$ cat src/rtl/load_pipe_chk_pkg.sv
// Shared types and constants for the load_pipe_chk checker.
// Pure definitions: no latency and no backpressure.
package load_pipe_chk_pkg;

  typedef enum int {
    MODE_FREE = 1,
    MODE_LOAD = 2
  } mode_e;

  localparam int DEF_WIDTH = 16;
  localparam int DEF_DEPTH = 1;

  function automatic logic [31:0] cnt_sat(input int w);
    return (w >= 32) ? 32'hFFFF_FFFF : ((32'd1 << w) - 32'd1);
  endfunction

endpackage

$ cat src/rtl/load_pipe_chan.sv
// One checker channel: DEPTH-stage expected-value pipeline, comparator and saturating counter.
// Latency: d -> exp_q in DEPTH cycles, mismatch one cycle after the compare; no backpressure.
module load_pipe_chan
  import load_pipe_chk_pkg::*;
#(
  parameter int WIDTH     = DEF_WIDTH,
  parameter int DEPTH     = DEF_DEPTH,
  parameter int MODE      = MODE_FREE,
  parameter int ERR_CNT_W = 8
) (
  input  logic                 clk,
  input  logic                 reset_n,
  input  logic                 load,
  input  logic [WIDTH-1:0]     d,
  input  logic [WIDTH-1:0]     dut_q,
  input  logic                 err_clr,
  output logic [WIDTH-1:0]     exp_q,
  output logic                 exp_vld,
  output logic                 mismatch,
  output logic                 hit,
  output logic [ERR_CNT_W-1:0] err_cnt
);

  localparam logic [ERR_CNT_W-1:0] SAT = ERR_CNT_W'(cnt_sat(ERR_CNT_W));

  logic [WIDTH-1:0] stg_dat [DEPTH];
  logic [DEPTH-1:0] stg_vld;
  logic             cap;

  // Free-running mode captures every cycle; load mode holds data between strobes.
  assign cap = (MODE == MODE_LOAD) ? load : 1'b1;

  always_ff @(posedge clk or negedge reset_n) begin
    if (!reset_n) begin
      for (int i = 0; i < DEPTH; i++) stg_dat[i] <= '0;
      stg_vld <= '0;
    end else begin
      if (cap) stg_dat[0] <= d;
      stg_vld[0] <= cap;
      for (int i = 1; i < DEPTH; i++) begin
        stg_dat[i] <= stg_dat[i-1];
        stg_vld[i] <= stg_vld[i-1];
      end
    end
  end

  assign exp_q   = stg_dat[DEPTH-1];
  assign exp_vld = stg_vld[DEPTH-1];

  // Case inequality so an X/Z on the DUT output is reported, not masked.
  assign hit = exp_vld && (dut_q !== exp_q);

  always_ff @(posedge clk or negedge reset_n) begin
    if (!reset_n) begin
      mismatch <= 1'b0;
      err_cnt  <= '0;
    end else begin
      mismatch <= hit;
      if (err_clr)
        err_cnt <= hit ? ERR_CNT_W'(1) : '0;
      else if (hit && (err_cnt != SAT))
        err_cnt <= err_cnt + ERR_CNT_W'(1);
    end
  end

endmodule

$ cat config.mk
export PLATFORM = ihp-sg13g2
export DESIGN_NAME = load_pipe_chan
export DESIGN_NICKNAME = d
export VERILOG_FILES = /design/src/rtl/load_pipe_chk_pkg.sv /design/src/rtl/load_pipe_chan.sv
export SDC_FILE = /design/constraint.sdc
export NUM_CORES = 1
export LEC_CHECK = 0
export BUFFER_PORTS_ARGS = -buffer_cell sg13g2_buf_2
export CORE_ASPECT_RATIO = 1.25
export CORE_UTILIZATION = 38
export DETAILED_ROUTE_END_ITERATION = 10
export GPL_ROUTABILITY_DRIVEN = 0
export PLACE_DENSITY = 0.69
export SYNTH_ARGS = -nofsm -noshare
export SYNTH_HDL_FRONTEND = slang
export SYNTH_SLANG_ARGS = --single-unit
$ cat constraint.sdc
create_clock -name clk -period 1.6 [get_ports clk]
set_clock_uncertainty 0.2 [all_clocks]
set_input_delay 0.4 -clock clk [delete_from_list [all_inputs] [get_ports clk]]
set_output_delay 0.4 -clock clk [all_outputs]
set_load 0.005 [all_outputs]
==> impl_metrics.json, run 1 <==
{
  "die_h_um": 115.8,
  "synth_top_area_cell": "dfrbpq_1",
  "utilization_pct": 54.12,
  "grt_pass1_vias": 947,
  "crit_slowest_cell": "nor4_2",
  "synthCells": 88,
  "taps": 0,
  "cts_tree": "done",
  "drive_above_1_share_pct": 44.17,
  "num_rows": 21,
  "cts_root_buf": "buf_4",
  "drt_iter0_drc": 37,
  "synth_nets": 124,
  "avgViaCountPerCell": 5.442,
  "final_common_cell": "buf_2",
  "cts_hold_buf": 0,
  "core_region_area_sq_um": 5106,
  "r2r-start": "exp_q[13]",
  "yosys-top-cells-area": "dfrbpq_1 64%, xor2_1 12%, and3_1 3.2%",
  "slew_viol_final": 0,
  "overflow": 0,
  "cp.arrival_ns": 1.16,
  "outcome": "finished with violations",
  "cp_data_required_time_ns": 1.00,
  "relSlewSlack_pct": 90.71,
  "die_area_sq_um": 11540,
  "wire_per_inst_um": 27.82,
  "tightest_slew_ns": 0.2329,
  "setup_viol": 1,
  "grt_setup_unrepaired": "true",
  "path_delay_family": "simple AND/OR/NAND/NOR gates",
  "cts_buffer_depth": 2,
  "drv_cap": 0,
  "path_depth": 7,
  "grt_pass1_wl_um": 6775,
  "cp_common_cell": "buf_2",
  "synth_area_sq_um": 1985,
  "seq_area_frac_synth_pct": 64.17,
  "worstSetupEndpointType": "output pin",
  "drv_fanout": 0,
  "fill_cells": 278,
  "h-tree-depth": 2,
  "critPathBufInv": 3,
  "holdWs_ns": 0.08293,
  "ys_warn_count": 1,
  "antenna_found_initial": 0,
  "yosysTopAreaCellShare_pct": 64.17,
  "violations": "setup timing",
  "ir_drop_v": 0.003280,
  "dr_total_vias": 887,
  "leakage_nw": 164.5,
  "diodes": 0,
  "period_needed_ns": 1.759,
  "netlist-cell-type-count": 22,
  "dpl.hpwl_um": 3669,
  "crit_chain": "buf_16 > xor2_1 > nor4_2 > nand4_1 > buf_2 > and2_2 > buf_2",
  "area_delta_synth_final_pct": 39.21,
  "routed_wl_um": 4535,
  "worstSetupStartpoint": "dut_q[3]",
  "rrSetupSlack_ns": 0.15,
  "final_nets": 199,
  "ios": 63,
  "avgSynthCellArea_sq_um": 22.56,
  "clkTransAtPathRegs_ns": 0.05,
  "die_x_um": 99.65,
  "ys_seq_elements": 26,
  "r2r_end": "err_cnt[6]",
  "clock_latency_ns": 0.20,
  "ff2ff_path_depth": 7,
  "fmax_mhz": 568.5,
  "grt_usage_pct": 5.598,
  "hold_violations": 0,
  "fin_crit_sh_pct": 109.9,
  "grt_max_degree": 9,
  "io_buffers": 61,
  "endpoint": "hit",
  "layout_common_cells": "61 x buf_2, 26 x dfrbpq_1, 16 x xor2_1, 7 x buf_1",
  "cp-start-kind": "input pin",
  "cts_buffers": 5,
  "powerDensity_nw_per_um2": 460.7,
  "numClockSinks": 26,
  "crit_type": "in -> out",
  "start_util_pct": 38.88,
  "dr.pass1.iters": 4,
  "drc_errors": 0,
  "setup_slack_ns": -0.1589,
  "max_stage_delay_ns": 0.20,
  "hold_class": "in -> reg",
  "fin_total_pwr_mw": 1.273,
  "ant_nets": 0,
  "crit_path_max_fanout": 2
}
stage by stage:
stage                      TNS, ns  setup WS (ns)  instance area (sq um)  std cells
after floorplan           -0.01481       -0.01481                   1985         88
after global placement      -1.257        -0.2419                   2576        155
after detailed placement    -1.065        -0.2059                   2576        155
after CTS                  -0.1619        -0.1619                   2725        163
after global routing       -0.2316        -0.2251                   2763        163
final                      -0.1589        -0.1589                   2763        163
layer usage:
metal	share of wire [%]	vias up	GRT usage (%)	routed length (um)
Metal5	0	-	0	0
Metal4	1.8	0	0.1608	80
Metal3	38	8	7.343	1729
Metal1	-	477	-	-
Metal2	60	402	15.68	2725
report_power, final:
group	total, mW	internal (mW)	switching, mW
registers	0.903	0.890	0.0135
clock network	0.259	0.119	0.140
logic	0.111	0.0684	0.0422
layout make-up:
class / count / area [sq um] / share of cell area, %
flip-flops and latches: 26 / 1274 / 46.09
clock inverters: 2 / 10.89 / 0.3940
multi-input cells: 58 / 698.5 / 25.28
tie cells: 1 / 7.258 / 0.2626
inverters: 1 / 5.443 / 0.1970
repair buffers: 70 / 694.9 / 25.15
clock buffers: 5 / 72.58 / 2.626
what timing repair did:
action,in CTS,in global routing
setup endpoints to repair,1,3
setup buffers,1,0
pin swaps,2,2
resized for setup,4,3
endpoints found under the hold margin,0,0
cell usage after synthesis:
library cell and count:
a21oi_1 4, a221oi_1 1, and2_1 1, and2_2 1, and3_1 5, and4_1 1
and4_2 1, buf_1 1, buf_4 1, dfrbpq_1 26, inv_1 1, mux2_1 3
nand2_1 3, nand3_1 3, nand4_1 2, nor2_1 5, nor2b_1 3, nor3_1 3
nor4_1 5, or2_1 1, tiehi 1, xor2_1 16
logic make-up (layout without fill, tap and decap cells):
kind of cell / count (synthesis) / count (layout) / synth area share, %
other: 1 / 1 / 0.3656
and+or+nand+nor: 34 / 34 / 17.09
DFF: 26 / 26 / 64.17
xor gates and xnor gates: 16 / 16 / 11.70
buffers and inverters: 3 / 78 / 1.371
muxes: 3 / 3 / 2.742
AOI/OAI and AO/OA: 5 / 5 / 2.559
worst min-delay path by stage:
stage                     slack [ns]  depth (start not counted)    endpoint       start
after floorplan                 0.09                          2  err_cnt[2]  err_cnt[2]
after global placement           0.1                          2  err_cnt[2]  err_cnt[2]
after detailed placement        0.11                          2  err_cnt[2]  err_cnt[2]
after CTS                       0.08                          1   exp_q[14]       d[14]
after global routing            0.06                          1   exp_q[14]       d[14]
final                           0.08                          1   exp_q[14]       d[14]
registers in the layout (all words and copies together), names as in the netlist:
register,flops
exp_q,16
err_cnt,8
exp_vld,1
mismatch,1
Power figures use the tool's default switching activity.
==> inputs of run 2 (changes only) <==
- CORE_UTILIZATION: 38 -> 41
- CTS_CLUSTER_DIAMETER: default -> 80
- PLACE_DENSITY: 0.69 -> 0.76
- clock period: 1.6 -> 1.55 ns (I/O delays scaled with it)
==> impl_metrics.json, run 2 (synthesis gave the netlist of run 1 again) <==
{
  "utilization_pct": 61.74,
  "overflow": 0,
  "grt_pass1_wl_um": 6969,
  "seqCellArea_sq_um": 1274,
  "cp-start-kind": "input pin",
  "ir_drop_v": 0.002714,
  "start_util_pct": 42.40,
  "powerDensity_nw_per_um2": 457.1,
  "wire_per_inst_um": 29.04,
  "fin_crit_sh_pct": 111.6,
  "dpl.hpwl_um": 3818,
  "avgViaCountPerCell": 5.509,
  "cts_hold_buf": 0,
  "ant_nets": 0,
  "tightest_slew_ns": 0.2183,
  "drc_errors": 0,
  "clock_latency_ns": 0.20,
  "numClockSinks": 26,
  "fin_total_pwr_mw": 1.321,
  "final_common_cell": "buf_2",
  "cts_root_buf": "buf_4",
  "grt_pass1_vias": 928,
  "cts_buffer_depth": 2,
  "h-tree-depth": 2,
  "relSlewSlack_pct": 91.29,
  "routed-wl-metal3_um": 1861,
  "wirelength_metal2_um": 2898,
  "worstSetupEndpointType": "output pin",
  "ios": 63,
  "setup_viol": 2,
  "p_comb_share_pct": 9.4,
  "antenna_found_initial": 0,
  "pre_cts_ws_ns": -0.2973,
  "crit_path_max_fanout": 2,
  "setup_slack_ns": -0.1805,
  "die_x_um": 97.24,
  "num_rows": 20,
  "dr_total_vias": 909,
  "sw_frac_of_total_pct": 15.46,
  "core_region_area_sq_um": 4681,
  "taps": 0,
  "cts_buffers": 5,
  "leakage_nw": 135.8,
  "clkTransAtPathRegs_ns": 0.05,
  "p_sw_uw": 204.2,
  "io_buffers": 61,
  "drive_above_1_share_pct": 47.27,
  "die_h_um": 112.8,
  "fill_cells": 222,
  "cp_data_required_time_ns": 0.96,
  "slew_viol_final": 0,
  "wl_metal4_um": 31,
  "final_nets": 201,
  "hold_class": "in -> reg",
  "drv_fanout": 0,
  "area_delta_synth_final_pct": 45.61,
  "grt_usage_pct": 6.179,
  "internal-power_mw": 1.117,
  "layout_common_cells": "57 x buf_2, 26 x dfrbpq_1, 16 x xor2_1, 8 x buf_1",
  "largest_reg_flops": 16,
  "violations": "setup timing",
  "fmax_mhz": 577.9,
  "crit_type": "in -> out",
  "grt_max_degree": 9,
  "hold_violations": 0,
  "cp.arrival_ns": 1.14,
  "diodes": 0,
  "drv_cap": 0,
  "outcome": "finished with violations",
  "die_area_sq_um": 10970,
  "cts_tree": "done",
  "multi_input_comb_area_sq_um": 736.6,
  "grt_setup_unrepaired": "true",
  "routed_wl_um": 4792,
  "p_seq_share_pct": 70.6,
  "period_needed_ns": 1.731,
  "power.share.clock_pct": 20.0,
  "dr.pass1.iters": 4,
  "drt_iter0_drc": 47
}
==> run 2: cell types whose count changed in the layout (fill, tap and decap cells not counted) <==
cell     previous run  this run
a21oi_1             4         3
a21oi_2             0         1
buf_1               7         8
buf_2              61        57
buf_8               0         5
nand2_1             3         2
nand2_2             0         1
nor3_1              3         2
nor3_2              0         1
nor4_1              3         1
nor4_2              2         4
==> run 2: routing by layer <==
layer   part of all wire (%)  GRT usage, %  vias up
Metal3                    39         8.482        8
Metal2                    60         17.39      420
Metal4                  0.65       0.09179        0
Metal1                     -             -      481
Metal5                     0             0        -
==> run 2: power by group through the flow <==
| stage | sequential, mW | combinational [mW] | clock, mW |
|---|---|---|---|
| after CTS | 0.933 | 0.113 | 0.272 |
| after global placement | 0.942 | 0.0995 | 0 |
| after global routing | 0.934 | 0.133 | 0.304 |
| final | 0.933 | 0.124 | 0.264 |
| after floorplan | 0.943 | 0.0332 | 0 |
| after detailed placement | 0.943 | 0.105 | 0 |
==> run 2: final timing paths <==
check                           startpoint         end  slack, ns  cells past startpoint
worst max-delay path              dut_q[7]         hit      -0.18                      6
worst min-delay path                 d[14]   exp_q[14]       0.07                      1
worst max register to register    exp_q[2]  err_cnt[5]       0.03                      8
worst min register to register  err_cnt[3]  err_cnt[3]       0.12                      2
max in group asynchronous          reset_n    mismatch       0.63                      2
min in group asynchronous          reset_n  err_cnt[3]       0.24                      1
==> run 2: what timing repair did <==
item                                   CTS  global route
setup endpoints to repair                4             5
endpoints found under the hold margin    0             0
setup buffers                            0             4
pin swaps                                3             5
resized for setup                        5            15
==> run 2: cell type report <==
cell class	instances	share of cell area [%]
sequential	26	44.07
timing repair buffer	72	27.12
multi-input combinational	58	25.49
clock buffer	5	2.511
clock inverter	2	0.3766
tie	1	0.2511
inverter	1	0.1883
==> run 2: critical path: stages <==
cell	delay, ns
buf_8	0.06
xor2_1	0.12
nor4_2	0.18
nand4_1	0.19
and2_2	0.13
buf_2	0.08
==> run 2: stage by stage <==
stage               instance area [sq um]  cells  hold slack [ns]  setup TNS [ns]
global placement                     2567    154           0.1022          -1.374
CTS                                  2720    161          0.06623         -0.2225
floorplan                            1985     88          0.08565        -0.03981
finish                               2890    165          0.07209         -0.1967
detailed placement                   2567    154           0.1044          -1.762
global route                         2890    165          0.04883         -0.2793
==> inputs of run 3 (changes only) <==
- ABC_AREA: default -> 1
- CORE_UTILIZATION: 41 -> 42
- GPL_TIMING_DRIVEN: default -> 0
- PLACE_DENSITY: 0.76 -> 0.77
- SETUP_SLACK_MARGIN: default -> 0.1
==> impl_metrics.json, run 3 <==
{
  "cts_tree": "done",
  "powerDensity_nw_per_um2": 441.7,
  "routed-wl-metal3_um": 1827,
  "hold_class": "in -> reg",
  "fin_cells": 202,
  "synth_top_area_cell": "dfrbpq_1",
  "p_comb_share_pct": 11.7,
  "drt_iter0_drc": 38,
  "tightest_slew_ns": 0.2342,
  "dr_total_vias": 1029,
  "dpl.hpwl_um": 3935,
  "drive_above_1_share_pct": 47.03,
  "wl_metal4_um": 74,
  "ant_nets": 0,
  "io_buffers": 60,
  "drv_fanout": 0,
  "diodes": 0,
  "relSlewSlack_pct": 90.66,
  "cp.arrival_ns": 1.51,
  "avgSynthCellArea_sq_um": 18.30,
  "clkTransAtPathRegs_ns": 0.05,
  "routed_wl_um": 5043,
  "yosys.cell_count.top_type": "dfrbpq_1",
  "final_nets": 238,
  "rrSetupSlack_ns": -0.01,
  "internal-power_mw": 1.140,
  "ys_warn_count": 1,
  "layout_common_cells": "60 x buf_2, 26 x dfrbpq_1, 14 x xor2_1, 14 x nand2_1, 14 x buf_1",
  "overflow": 0,
  "p_sw_uw": 228.5,
  "largest_reg_flops": 16,
  "drv_cap": 0,
  "taps": 0,
  "crit_path_max_fanout": 2,
  "die_h_um": 114.5,
  "wirelength_metal2_um": 3141,
  "ios": 63,
  "power.share.clock_pct": 19.7,
  "ir_drop_v": 0.002785,
  "crit_type": "in -> reg",
  "synth_nets": 152,
  "dr.pass1.iters": 4,
  "p_seq_share_pct": 68.6,
  "drc_errors": 0,
  "setup_slack_ns": -0.07398,
  "pre_cts_ws_ns": -0.1024,
  "synth_common_cells": "26 x dfrbpq_1, 22 x nand2_1, 17 x nor2_1",
  "synthCells": 116,
  "grt_setup_unrepaired": "true",
  "clock_latency_ns": 0.20,
  "antenna_found_initial": 0,
  "grt_max_degree": 9,
  "avgViaCountPerCell": 5.094,
  "start_util_pct": 44.66,
  "seq_area_frac_synth_pct": 60.00,
  "cp_data_required_time_ns": 1.44,
  "grt_pass1_wl_um": 7257,
  "hold_violations": 0,
  "yosysTopAreaCellShare_pct": 60.00,
  "fin_crit_sh_pct": 104.8,
  "netlist-cell-type-count": 16,
  "period_needed_ns": 1.624,
  "area_delta_synth_final_pct": 45.98,
  "sw_frac_of_total_pct": 16.70,
  "num_rows": 20,
  "synth_area_sq_um": 2123,
  "violations": "setup timing",
  "cts_buffer_depth": 2,
  "die_area_sq_um": 11290,
  "slew_viol_final": 0,
  "yosys-top-cells-area": "dfrbpq_1 60%, xor2_1 9.6%, nand2_1 7.5%",
  "grt_usage_pct": 6.337,
  "cts_root_buf": "buf_4",
  "cp-start-kind": "input pin",
  "h-tree-depth": 2,
  "ys_seq_elements": 26,
  "worstSetupEndpointType": "register",
  "final_common_cell": "buf_2",
  "wire_per_inst_um": 24.97,
  "leakage_nw": 127.7,
  "cts_buffers": 5,
  "core_region_area_sq_um": 4754,
  "die_x_um": 98.59,
  "numClockSinks": 26,
  "setup_viol": 9,
  "ys.flop_type": "dfrbpq_1",
  "fmax_mhz": 615.8,
  "outcome": "finished with violations",
  "grt_pass1_vias": 1019,
  "place_inst": 181
}
-- run 3: changes by cell type in the layout (fill, tap and decap cells not counted), sizes merged, moves of 3 or more --
| cell | delta |
|---|---|
| nand2 | +22 |
| nor4 | -5 |
| inv | +3 |
| and3 | -5 |
| a21oi | -3 |
| nand3 | +8 |
| mux2 | -3 |
| buf | +9 |
| nor2 | +12 |
| nand2b | +5 |
-- run 3: cell families after synthesis --
logic type,after synthesis,synth area share (%)
flops,26,60.00
xor+xnor,14,9.573
simple gates,67,25.90
compound gates,2,0.8547
other cells,1,0.3419
buf+inv,6,3.333
-- run 3: critical path: stages --
cell,delay [ns]
buf_2,0.06
xor2_1,0.10
nor2_1,0.09
nand2_1,0.08
nor2_2,0.07
nand2_2,0.05
and2_1,0.08
buf_1,0.07
buf_2,0.08
buf_2,0.07
buf_1,0.06
buf_1,0.07
buf_1,0.06
buf_2,0.07
a21oi_2,0.06
nor2_2,0.03
-- run 3: cell type report --
| cell class | count | area (sq um) |
|---|---|---|
| plain buffers | 2 | 47.17 |
| clock buffers | 5 | 72.58 |
| clock inverters | 2 | 10.89 |
| fillers | 234 | 1655 |
| inverters | 4 | 23.59 |
| multi-input cells | 83 | 834.6 |
| flip-flops and latches | 26 | 1274 |
| tie cells | 1 | 7.258 |
| repair buffers | 79 | 829.2 |
-- run 3: routing by layer --
layer   vias to the layer above  track usage (%)  part of all wire, %
Metal4                        0           0.2679                  1.5
Metal5                        -                0                    0
Metal3                       11            7.420                   36
Metal2                      457            19.33                   62
Metal1                      561                -                    -
-- run 3: per-stage QoR --
step           area [sq um]  TNS [ns]  utilization [%]  hold WS, ns  total power, mW
2_1_floorplan          2123         0                -      0.07937           0.9996
3_3_place_gp           2667  -0.07458            56.11      0.08864            1.067
3_5_place_dp           2703   -0.1881            56.87      0.09772            1.078
4_1_cts                2968  -0.04174            62.44      0.07046            1.358
5_1_grt                3099    -1.362            65.19      0.05346            1.413
6_report               3099   -0.4241            65.19      0.07557            1.369
-- run 3: repair_timing --
item	in CTS	in global routing
endpoints found under the setup margin	1	10
gates resized for setup	9	20
hold buffers	0	0
setup buffers	11	3
pin swaps	8	5
-- run 3: path summary, 6_finish.rpt --
path | start | endpoint | cells after the start
max | dut_q[14] | err_cnt[7] | 16
min reg2reg | err_cnt[7] | err_cnt[7] | 2
min in group asynchronous | reset_n | exp_q[2] | 2
min | d[6] | exp_q[6] | 1
max in group asynchronous | reset_n | err_cnt[1] | 3
max reg2reg | exp_q[1] | err_cnt[7] | 15
-- run 3: power groups by stage --
stage	logic [mW]	clock network (mW)	registers (mW)
floorplan	0.0502	0	0.949
global placement	0.119	0	0.948
detailed placement	0.128	0	0.950
CTS	0.142	0.277	0.939
global route	0.173	0.299	0.941
finish	0.160	0.270	0.940
